## config.mk

```make
export PLATFORM = asap7
export DESIGN_NAME = bin_to_bcd_flat
export DESIGN_NICKNAME = d
export VERILOG_FILES = /design/src/rtl/bin_to_bcd_if.sv /design/src/rtl/bin_to_bcd.sv /design/src/flat_wrapper.sv
export SDC_FILE = /design/constraint.sdc
export NUM_CORES = 1
export LEC_CHECK = 0
export CAP_MARGIN = 40
export CORE_ASPECT_RATIO = 0.6
export CORE_MARGIN = 1
export CORE_UTILIZATION = 56
export CORNER = TC
export DETAILED_ROUTE_END_ITERATION = 7
export DONT_BUFFER_PORTS = 1
export PLACE_DENSITY_LB_ADDON = 0.1
export SYNTH_ARGS = -nofsm -noshare
export SYNTH_HDL_FRONTEND = slang
export SYNTH_SLANG_ARGS = --single-unit
```

## constraint.sdc

```tcl
# times in ps, capacitances in fF
create_clock -name clk -period 640 [get_ports clk]
set_input_delay 96 -clock clk [delete_from_list [all_inputs] [get_ports clk]]
set_output_delay 96 -clock clk [all_outputs]
set_load 1 [all_outputs]
```

## src/rtl/bin_to_bcd_if.sv

```systemverilog
// Handshake and result bundle for the binary-to-BCD converter.
// The source drives in_*; the converter drives ready and results.
interface bin_to_bcd_if #(
  parameter int W      = 16,
  parameter int DIGITS = 5
);
  logic                  in_valid;
  logic                  in_ready;
  logic [W-1:0]          in_data;
  logic [4*DIGITS-1:0]   digits;
  logic [DIGITS-1:0]     blank;
  logic                  out_valid;

  modport master (
    output in_valid,
    output in_data,
    input  in_ready,
    input  digits,
    input  blank,
    input  out_valid
  );

  modport slave (
    input  in_valid,
    input  in_data,
    output in_ready,
    output digits,
    output blank,
    output out_valid
  );
endinterface

```

## src/rtl/bin_to_bcd.sv

```systemverilog
// Sequential double-dabble converter feeding seven-segment decoders.
// Result registers hold the last value while the next one converts.
module bin_to_bcd #(
  parameter int W      = 16,
  parameter int DIGITS = 5
) (
  input  logic       clk,
  input  logic       reset,
  bin_to_bcd_if.slave bus
);
  localparam int SW = 4 * DIGITS;
  localparam int CW = $clog2(W + 1);
  localparam logic [DIGITS-1:0] BLK_RST =
    {DIGITS{1'b1}} << 1;

  function automatic bit fits(
    input int w,
    input int d
  );
    longint unsigned p;
    longint unsigned m;
    p = 64'd1;
    m = (64'd1 << w) - 64'd1;
    for (int i = 0; i < d; i++) begin
      if (p <= m) p = p * 64'd10;
    end
    return p > m;
  endfunction

  if (W < 1 || W > 32) begin : g_w_chk
    $error("bin_to_bcd: W out of range 1..32");
  end

  if (!fits(W, DIGITS)) begin : g_d_chk
    $error("bin_to_bcd: DIGITS too small for W");
  end

  typedef enum logic [1:0] {
    IDLE,
    SHIFT,
    DONE
  } state_e;

  state_e          state_q, state_d;
  logic [W-1:0]    shr_q, shr_d;
  logic [SW-1:0]   scr_q, scr_d;
  logic [CW-1:0]   cnt_q, cnt_d;
  logic [SW-1:0]   dig_q, dig_d;
  logic [DIGITS-1:0] blk_q, blk_d;
  logic            ov_q, ov_d;

  logic [SW-1:0]   adj;
  logic [SW-1:0]   nxt;
  logic [DIGITS-1:0] blk_new;
  logic            zero_run;
  logic            rdy;
  logic            hs;

  // add-3 per nibble, then one-bit shift of {scratch, shr}
  always_comb begin
    adj = '0;
    for (int i = 0; i < DIGITS; i++) begin
      if (scr_q[4*i+:4] >= 4'd5) begin
        adj[4*i+:4] = scr_q[4*i+:4] + 4'd3;
      end else begin
        adj[4*i+:4] = scr_q[4*i+:4];
      end
    end
    nxt = (adj << 1) | SW'(shr_q[W-1]);
  end

  // digit 0 is never blanked so zero shows as "0"
  always_comb begin
    blk_new  = '0;
    zero_run = 1'b1;
    for (int i = DIGITS - 1; i >= 1; i--) begin
      zero_run   = zero_run & (nxt[4*i+:4] == 4'd0);
      blk_new[i] = zero_run;
    end
  end

  assign rdy = (state_q == IDLE) & ~reset;
  assign hs  = bus.in_valid & rdy;

  always_comb begin
    state_d = state_q;
    shr_d   = shr_q;
    scr_d   = scr_q;
    cnt_d   = cnt_q;
    dig_d   = dig_q;
    blk_d   = blk_q;
    ov_d    = 1'b0;
    unique case (state_q)
      IDLE: begin
        if (hs) begin
          state_d = SHIFT;
          shr_d   = bus.in_data;
          scr_d   = '0;
          cnt_d   = CW'(W);
        end
      end
      SHIFT: begin
        scr_d = nxt;
        shr_d = shr_q << 1;
        cnt_d = cnt_q - CW'(1);
        if (cnt_q == CW'(1)) begin
          state_d = DONE;
          dig_d   = nxt;
          blk_d   = blk_new;
          ov_d    = 1'b1;
        end
      end
      DONE: begin
        state_d = IDLE;
      end
      default: begin
        state_d = IDLE;
      end
    endcase
  end

  always_ff @(posedge clk) begin
    if (reset) begin
      state_q <= IDLE;
      shr_q   <= '0;
      scr_q   <= '0;
      cnt_q   <= '0;
      dig_q   <= '0;
      blk_q   <= BLK_RST;
      ov_q    <= 1'b0;
    end else begin
      state_q <= state_d;
      shr_q   <= shr_d;
      scr_q   <= scr_d;
      cnt_q   <= cnt_d;
      dig_q   <= dig_d;
      blk_q   <= blk_d;
      ov_q    <= ov_d;
    end
  end

  assign bus.in_ready  = rdy;
  assign bus.digits    = dig_q;
  assign bus.blank     = blk_q;
  assign bus.out_valid = ov_q;

endmodule

```

## src/flat_wrapper.sv

```systemverilog
// flat-port wrapper written by rule: the top's interface ports become plain ports
module bin_to_bcd_flat 
#(
  parameter int W      = 16,
  parameter int DIGITS = 5
)
  (clk, reset, bus_in_valid, bus_in_data, bus_in_ready, bus_digits, bus_blank, bus_out_valid);
  bin_to_bcd_if #(.W(W), .DIGITS(DIGITS)) bus_i ();
  input  logic clk;
  input  logic reset;
  input wire logic [$bits(bus_i.in_valid)-1:0] bus_in_valid;
  input wire logic [$bits(bus_i.in_data)-1:0] bus_in_data;
  output wire logic [$bits(bus_i.in_ready)-1:0] bus_in_ready;
  output wire logic [$bits(bus_i.digits)-1:0] bus_digits;
  output wire logic [$bits(bus_i.blank)-1:0] bus_blank;
  output wire logic [$bits(bus_i.out_valid)-1:0] bus_out_valid;
  assign bus_i.in_valid = bus_in_valid;
  assign bus_i.in_data = bus_in_data;
  assign bus_in_ready = bus_i.in_ready;
  assign bus_digits = bus_i.digits;
  assign bus_blank = bus_i.blank;
  assign bus_out_valid = bus_i.out_valid;
  bin_to_bcd #(.W(W), .DIGITS(DIGITS)) u_core (.clk(clk), .reset(reset), .bus(bus_i));
endmodule
```

## asap7_excerpts/config.mk

```make
# Some lines of asap7/config.mk
# The design's config.mk overrides what is set with ?=.
export DONT_USE_CELLS          = *x1p*_ASAP7* *xp*_ASAP7*
export DONT_USE_CELLS          += SDF* ICG*
export PLACE_DENSITY ?= 0.60
export MIN_ROUTING_LAYER       ?= M2
export MIN_CLK_ROUTING_LAYER   ?= M4
export MAX_ROUTING_LAYER       ?= M7
```

## asap7_excerpts/tech.lef

```lef
# Some lines of asap7/lef/asap7_tech_1x_201209.lef
LAYER M1
  TYPE ROUTING ;
  DIRECTION VERTICAL ;
  PITCH 0.036 ;
  WIDTH 0.018 ;
END M1
LAYER M2
  TYPE ROUTING ;
  DIRECTION HORIZONTAL ;
  WIDTH 0.018 ;
  PITCH 0.045 0.036 ;
END M2
LAYER M3
  TYPE ROUTING ;
  DIRECTION VERTICAL ;
  PITCH 0.036 ;
  WIDTH 0.018 ;
END M3
LAYER M4
  TYPE ROUTING ;
  DIRECTION HORIZONTAL ;
  PITCH 0.048 ;
  WIDTH 0.024 ;
END M4
LAYER M5
  TYPE ROUTING ;
  DIRECTION VERTICAL ;
  PITCH 0.048 ;
  WIDTH 0.024 ;
END M5
LAYER M6
  TYPE ROUTING ;
  DIRECTION HORIZONTAL ;
  PITCH 0.064 ;
  WIDTH 0.032 ;
END M6
LAYER M7
  TYPE ROUTING ;
  DIRECTION VERTICAL ;
  PITCH 0.064 ;
  WIDTH 0.032 ;
  TYPE ROUTING ;
  DIRECTION VERTICAL ;
END M7
# Some lines of asap7/lef/asap7sc7p5t_28_R_1x_220121a.lef
SITE asap7sc7p5t
  CLASS CORE ;
  SIZE 0.054 BY 0.270 ;
END asap7sc7p5t
```

## asap7_excerpts/setRC.tcl

```tcl
# Some lines of asap7/setRC.tcl
# Resistance in kohm and capacitance in fF, per um of wire. Final timing uses extracted values instead.
set_layer_rc -layer M2 -resistance 4.62311E-02 -capacitance 1.84542E-01
set_layer_rc -layer M3 -resistance 3.63251E-02 -capacitance 1.53955E-01
set_layer_rc -layer M4 -resistance 2.03083E-02 -capacitance 1.89434E-01
set_layer_rc -layer M5 -resistance 1.93005E-02 -capacitance 1.71593E-01
set_layer_rc -layer M6 -resistance 1.18619E-02 -capacitance 1.76146E-01
set_layer_rc -layer M7 -resistance 1.25311E-02 -capacitance 1.47030E-01
set_wire_rc -signal -resistance 3.23151E-02 -capacitance 1.73323E-01
set_wire_rc -clock -resistance 5.13971E-02 -capacitance 1.44549E-01
```

## asap7_excerpts/cells.lib

```liberty
/* Excerpt of the cell library that the flow read, with its values unchanged. It holds, for a
   selection of cell families, the type with the most instances after synthesis. It also covers part
   of the worst setup path after synthesis. Some of that path's arcs have their delay table, with
   only the index points near the path's slews and loads. Further tables are examples, with their
   first few index points only. Units and nominal conditions, the same in each file, are given once.
   Other cells, attributes and tables are omitted. */
/* asap7/lib/NLDM/asap7sc7p5t_INVBUF_RVT_TT_nldm_220122.lib.gz */
library (asap7sc7p5t_INVBUF_RVT_TT_nldm_211120) {
  delay_model : table_lookup;
  capacitive_load_unit (1,ff);
  leakage_power_unit : "1pW";
  time_unit : "1ps";
  voltage_unit : "1V";
  input_threshold_pct_fall : 50;
  input_threshold_pct_rise : 50;
  nom_temperature : 25;
  nom_voltage : 0.7;
  output_threshold_pct_fall : 50;
  output_threshold_pct_rise : 50;
  slew_lower_threshold_pct_fall : 10;
  slew_lower_threshold_pct_rise : 10;
  slew_upper_threshold_pct_fall : 90;
  slew_upper_threshold_pct_rise : 90;
  operating_conditions (PVT_0P7V_25C) {
    process : 1;
    temperature : 25;
    voltage : 0.7;
  }
  lu_table_template (delay_template_7x7_x1) {
    variable_1 : input_net_transition;
    variable_2 : total_output_net_capacitance;
  }
  cell (BUFx2_ASAP7_75t_R) {
    area : 0.0729;
    pin (Y) {
      direction : output;
      function : "A";
      timing () {
        related_pin : "A";
        timing_sense : positive_unate;
        timing_type : combinational;
        cell_rise (delay_template_7x7_x1) {
          index_1 ("10, 20, 40, 80");
          index_2 ("1.44, 2.88, 5.76");
          values ( \
            "18.9382, 22.2233, 28.3809", \
            "22.2077, 25.515, 31.5351", \
            "27.6291, 31.04, 37.1229", \
            "34.9755, 38.488, 44.615" \
          );
        }
      }
    }
    pin (A) {
      direction : input;
      capacitance : 0.534279;
    }
  }
  cell (INVx1_ASAP7_75t_R) {
    area : 0.04374;
    leakage_power () {
      value : 51.1588;
    }
    pin (Y) {
      direction : output;
      function : "!A";
      timing () {
        related_pin : "A";
        timing_sense : negative_unate;
        timing_type : combinational;
        cell_rise (delay_template_7x7_x1) {
          index_1 ("5, 10, 20");
          index_2 ("1.44, 2.88");
          values ( \
            "9.84125, 15.5755", \
            "11.6159, 17.3129", \
            "15.2686, 21.1646" \
          );
        }
      }
    }
    pin (A) {
      direction : input;
      capacitance : 0.619928;
    }
  }
}
/* asap7/lib/NLDM/asap7sc7p5t_OA_RVT_TT_nldm_211120.lib.gz */
library (asap7sc7p5t_OA_RVT_TT_nldm_211120) {
  cell (OA211x2_ASAP7_75t_R) {
    area : 0.11664;
    leakage_power () {
      value : 158.446;
    }
    pin (Y) {
      direction : output;
      function : "(A1 * B * C) + (A2 * B * C)";
    }
    pin (A1) {
      direction : input;
      capacitance : 0.488092;
    }
    pin (A2) {
      direction : input;
      capacitance : 0.516908;
    }
    pin (B) {
      direction : input;
      capacitance : 0.393812;
    }
    pin (C) {
      direction : input;
      capacitance : 0.404454;
    }
  }
}
/* asap7/lib/NLDM/asap7sc7p5t_SEQ_RVT_TT_nldm_220123.lib */
library (asap7sc7p5t_SEQ_RVT_TT_nldm_220123) {
  power_lut_template (passive_power_template_7x1) {
    variable_1 : input_transition_time;
  }
  cell (DFFHQNx1_ASAP7_75t_R) {
    area : 0.2916;
    leakage_power () {
      value : 229.737;
    }
    pin (QN) {
      direction : output;
      function : "IQN";
    }
    pin (CLK) {
      direction : input;
      capacitance : 0.474736;
      internal_power () {
        when : "(!D * !QN)";
        fall_power (passive_power_template_7x1) {
          index_1 ("5, 10");
          values ( \
            "0.573837, 0.570405" \
          );
        }
      }
    }
    pin (D) {
      direction : input;
      capacitance : 0.558822;
    }
    ff (IQN,IQNN) {
      clocked_on : "CLK";
      next_state : "!D";
    }
  }
}
/* asap7/lib/NLDM/asap7sc7p5t_SIMPLE_RVT_TT_nldm_211120.lib.gz */
library (asap7sc7p5t_SIMPLE_RVT_TT_nldm_211120) {
  lu_table_template (delay_template_7x7_x1) {
    variable_1 : input_net_transition;
    variable_2 : total_output_net_capacitance;
  }
  cell (AND3x1_ASAP7_75t_R) {
    area : 0.08748;
    pin (Y) {
      direction : output;
      function : "(A * B * C)";
      timing () {
        related_pin : "C";
        timing_sense : positive_unate;
        timing_type : combinational;
        cell_rise (delay_template_7x7_x1) {
          index_1 ("10, 20, 40, 80");
          index_2 ("0.72, 1.44");
          values ( \
            "24.2844, 28.0267", \
            "26.0358, 29.7683", \
            "28.9377, 32.7618", \
            "33.3822, 37.2865" \
          );
        }
      }
    }
    pin (A) {
      direction : input;
      capacitance : 0.589755;
    }
    pin (B) {
      direction : input;
      capacitance : 0.553015;
    }
    pin (C) {
      direction : input;
      capacitance : 0.55229;
    }
  }
  cell (NAND2x1_ASAP7_75t_R) {
    area : 0.08748;
    leakage_power () {
      value : 91.2355;
    }
    pin (Y) {
      direction : output;
      function : "(!A) + (!B)";
    }
    pin (A) {
      direction : input;
      capacitance : 0.990183;
    }
    pin (B) {
      direction : input;
      capacitance : 0.990331;
    }
  }
}
```

Cells and area after synthesis, for the excerpt's cell types
{ "synth_cells_by_type": {"columns": ["lib_cell", "n", "area_um2"], "rows": [
  ["DFFHQNx1", 68, 19.829],
  ["INVx1", 51, 2.231],
  ["NAND2x1", 35, 3.062],
  ["OA211x2", 32, 3.732],
  ["BUFx2", 21, 1.531],
  ["AND3x1", 8, 0.700],
  ["other types (25)", 140, 16.957],
  ["total", 355, 48.041]
]} }

Cell delays on the worst setup path before layout
No wires, ideal clock.
{ "synth_launch": {"path_kind": "input port to output port", "port_arrival_ps": 96.0} }
{ "synth_arcs": {"columns": ["lib_cell", "pins", "edges", "input_transition_ps", "fanout", "load_cap_fF", "cell_delay_ps"], "rows": [
  ["INVx1", "A -> Y", "fall -> rise", 0.0, 3, 1.64, 8.9],
  ["BUFx2", "A -> Y", "rise -> rise", 16.1, 10, 4.43, 27.5],
  ["BUFx2", "A -> Y", "rise -> rise", 23.3, 10, 5.03, 30.9],
  ["AND3x1", "C -> Y", "rise -> rise", 26.0, 1, 1.00, 28.4]
]} }
{ "synth_capture": {"arrival_time_ps": 191.7, "required_ps": 544.0, "path_slack_ps": 352.3} }

==> flow_summary_export.csv <==
group,metric,value,unit
clocking,htree_levels,3,
outcome,run_status,"complete, no violations",
drt,ant_nets,0,
power,vdd_drop_max,1270,uV
job,max-cap-violations,0,
placement,portBuffers,0,
hold_path,worst_hold_path.num_cells,1,
clocking,cts_num_sinks,68,
synthesis,netlist_area,48.0,um^2
floorplan,chip_width,14.0,um
global_route,global_route_wire_length_before_repair,1.31,mm
clocking,ctsResizeCount,0,
drt,post-route-drc-count,0,
sta,setup-tns-final,0,ps
clocking,cts_tree,"built",
clocking,cts.root.buffer_cell,"BUFx4_ASAP7_75t_R",
synthesis,synth.net_count,374,
sta,finalSetupViolCount,0,
drt,dr_total_vias,2981,
worst_setup_path,rr_worst_depth,5,
synthesis,synth-seq-area-share,0.413,
synthesis,syn_area_per_cell,0.135,um^2
placement,hpwl_reported_at_the_end_of_detailed_placement,548,um
global_route,global_route.overflow_total,0,
floorplan,initial_core_util,0.576,
worst_setup_path,crit_arrival,389,ps
placement,gp_congestion,0.519,
final_layout,final_nets,358,
synthesis,netlist-cell-type-count,31,
synthesis,cell_count_after_synthesis,355,
clocking,cts_hold_buffers,0,
drt,routedWlPerCell,2.04,um
sta,achievable-frequency,2.95,GHz
floorplan,placeableCoreArea,83.4,um^2
sta,min_period,339,ps
worst_setup_path,worstSetupPathType,"register to register",
power,pwr_density_cell,5690,nW/um^2
clocking,worst_setup_hold_path_clk_slew,24,ps
synthesis,synth_seq_cells,68,
global_route,grt_use_total,0.0800,
final_layout,final_util,0.587,
final_layout,area.growth.synth_to_final,1.91,%
sta,timing.max_slew.rel_slack,0.454,
global_route,first_global_vias,2637,
floorplan,die_height,9.17,um
synthesis,ys.warnings.count,1,
global_route,pin_count_of_the_biggest_net_entering_global_routing,39,
worst_setup_path,crit_path_max_fanout,22,
drt,dr.first_iter.drc_count,94,
clocking,cts.path.max_buffers,2,
clocking,postCtsSetupBuffers,0,
sta,report.final.hold_viol_count,0,
final_layout,antenna_cells_inserted,0,
sta,grt_setup_unrepaired,"no",
floorplan,floorplan.io_pins,46,
worst_setup_path,setup.worst_path.end_class,"register",
hold_path,worstHoldPathType,"input port to register",
sta,tightest_slew,175,ps
worst_setup_path,cp-start-kind,"register",
drt,vias_per_cell,7.53,
clocking,cts_made_buffers,9,
sta,timing_max_transition_violations_final,0,
floorplan,rows,26,
sta,min_period_over_period,0.530,
sta,post-route-worst-setup-slack,301,ps
power,power.leakage,43.3,nW
worst_setup_path,critPathRequiredTime,690,ps
clocking,worstSkewPairLatency,64,ps
sta,skew,4.64,ps
drt,finalWirelength,806,um
placement,preCtsSetupSlack,305,ps
floorplan,floorplan_die_area,128,um^2
final_layout,drive_gt1_frac,0.285,
drt,drt_pass1_iterations,4,
worst max-delay path: stages, from the launching register on:
cell and delay (ps):
DFFHQNx1_ASAP7_75t_R 84, NAND2x1_ASAP7_75t_R 100, BUFx3_ASAP7_75t_R 66, NAND2x1_ASAP7_75t_R 14, OA211x2_ASAP7_75t_R 40, AOI211x1_ASAP7_75t_R 15
flip-flops by register name (all words and copies together), names as in the netlist:
register,cells
u_core.cnt_q,5
u_core.shr_q,16
u_core.bus.out_valid,1
u_core.state_q,2
u_core.bus.blank,4
u_core.bus.digits,20
u_core.scr_q,20
layout by cell type (no fill, tap or decap), types with 11 or more instances in the layout:
master                Yosys  final
DFFHQNx1_ASAP7_75t_R     68     68
INVx1_ASAP7_75t_R        51     51
NAND2x1_ASAP7_75t_R      35     35
OA211x2_ASAP7_75t_R      32     32
AO21x1_ASAP7_75t_R       20     20
OAI22x1_ASAP7_75t_R      18     18
AND2x2_ASAP7_75t_R       17     17
OA21x2_ASAP7_75t_R       12     12
NOR2x1_ASAP7_75t_R       11     11
final cells by class:
type,instances,area (um^2)
Timing Repair Buffer,2,0.175
Multi-Input combinational cell,206,23.4
Fill cell,424,34.4
Tap cell,52,1.52
Tie cell,1,0.0437
Clock inverter,5,0.394
Sequential cell,68,19.8
Inverter,51,2.23
Clock buffer,11,1.33
metal layers:
metal,GRT usage,routed length (um)
M2,0.198,358
M3,0.126,328
M4,0.0499,89
M5,0.0218,29
M6,0,0
M7,0,0
report_power, final:
part	internal [mW]	leakage (nW)	total (mW)	switching (mW)
combinational	0.0186	26.2	0.0445	0.0259
clock	0.0417	2.12	0.0889	0.0472
sequential	0.139	15.0	0.145	0.00600
total	0.199	43.3	0.278	0.0791
metrics by stage:
stage	area [um^2]	hold WS, ps	std cells	total power [mW]
after global routing	49.0	19.6	396	0.287
after CTS	49.0	21.4	396	0.280
after floorplan	48.0	51.4	355	0.195
final	49.0	23.7	396	0.278
after global placement	47.2	53.2	380	0.195
after detailed placement	47.2	53.5	380	0.195
final timing paths:
check                                                        start                                 end  slack [ps]
worst min-delay path                                         reset        u_core.scr_q[3]$_SDFFE_PP0P_          24
worst max-delay path                u_core.state_q[1]$_SDFFE_PP0P_        u_core.shr_q[1]$_SDFFE_PP0P_         301
worst max register to register      u_core.state_q[1]$_SDFFE_PP0P_        u_core.shr_q[1]$_SDFFE_PP0P_         301
worst min register to register  u_core.bus.digits[19]$_SDFFE_PP0P_  u_core.bus.digits[19]$_SDFFE_PP0P_          53
cells in the mapped netlist:
cell	number	area, um^2
OR3x1_ASAP7_75t_R	6	0.525
BUFx2_ASAP7_75t_R	21	1.53
AO22x1_ASAP7_75t_R	1	0.131
OR2x2_ASAP7_75t_R	1	0.0875
BUFx3_ASAP7_75t_R	3	0.262
NOR2x1_ASAP7_75t_R	11	0.962
INVx1_ASAP7_75t_R	51	2.23
OAI22x1_ASAP7_75t_R	18	2.62
AND5x1_ASAP7_75t_R	1	0.117
AND5x2_ASAP7_75t_R	2	0.583
TIELOx1_ASAP7_75t_R	1	0.0437
AOI21x1_ASAP7_75t_R	6	0.700
OA21x2_ASAP7_75t_R	12	1.22
OA222x2_ASAP7_75t_R	9	1.57
AO21x1_ASAP7_75t_R	20	1.75
AND4x1_ASAP7_75t_R	3	0.306
AO31x2_ASAP7_75t_R	1	0.233
OR4x1_ASAP7_75t_R	1	0.102
OAI21x1_ASAP7_75t_R	3	0.350
AO221x2_ASAP7_75t_R	2	0.321
BUFx6f_ASAP7_75t_R	4	0.583
AND2x2_ASAP7_75t_R	17	1.49
AOI211x1_ASAP7_75t_R	9	1.57
OA211x2_ASAP7_75t_R	32	3.73
NAND2x1_ASAP7_75t_R	35	3.06
AND3x1_ASAP7_75t_R	8	0.700
XNOR2x2_ASAP7_75t_R	4	0.642
NAND3x1_ASAP7_75t_R	3	0.481
DFFHQNx1_ASAP7_75t_R	68	19.8
XNOR2x1_ASAP7_75t_R	1	0.175
BUFx4f_ASAP7_75t_R	1	0.117
logic make-up after synthesis:
family,count (synthesis),synth area share
AOI/OAI and AO/OA,113,0.296
and+or+nand+nor,88,0.175
buffers and inverters,80,0.0983
DFF,68,0.413
xor gates and xnor gates,5,0.0170
other,1,0.000910
Power figures use the tool's default switching activity.
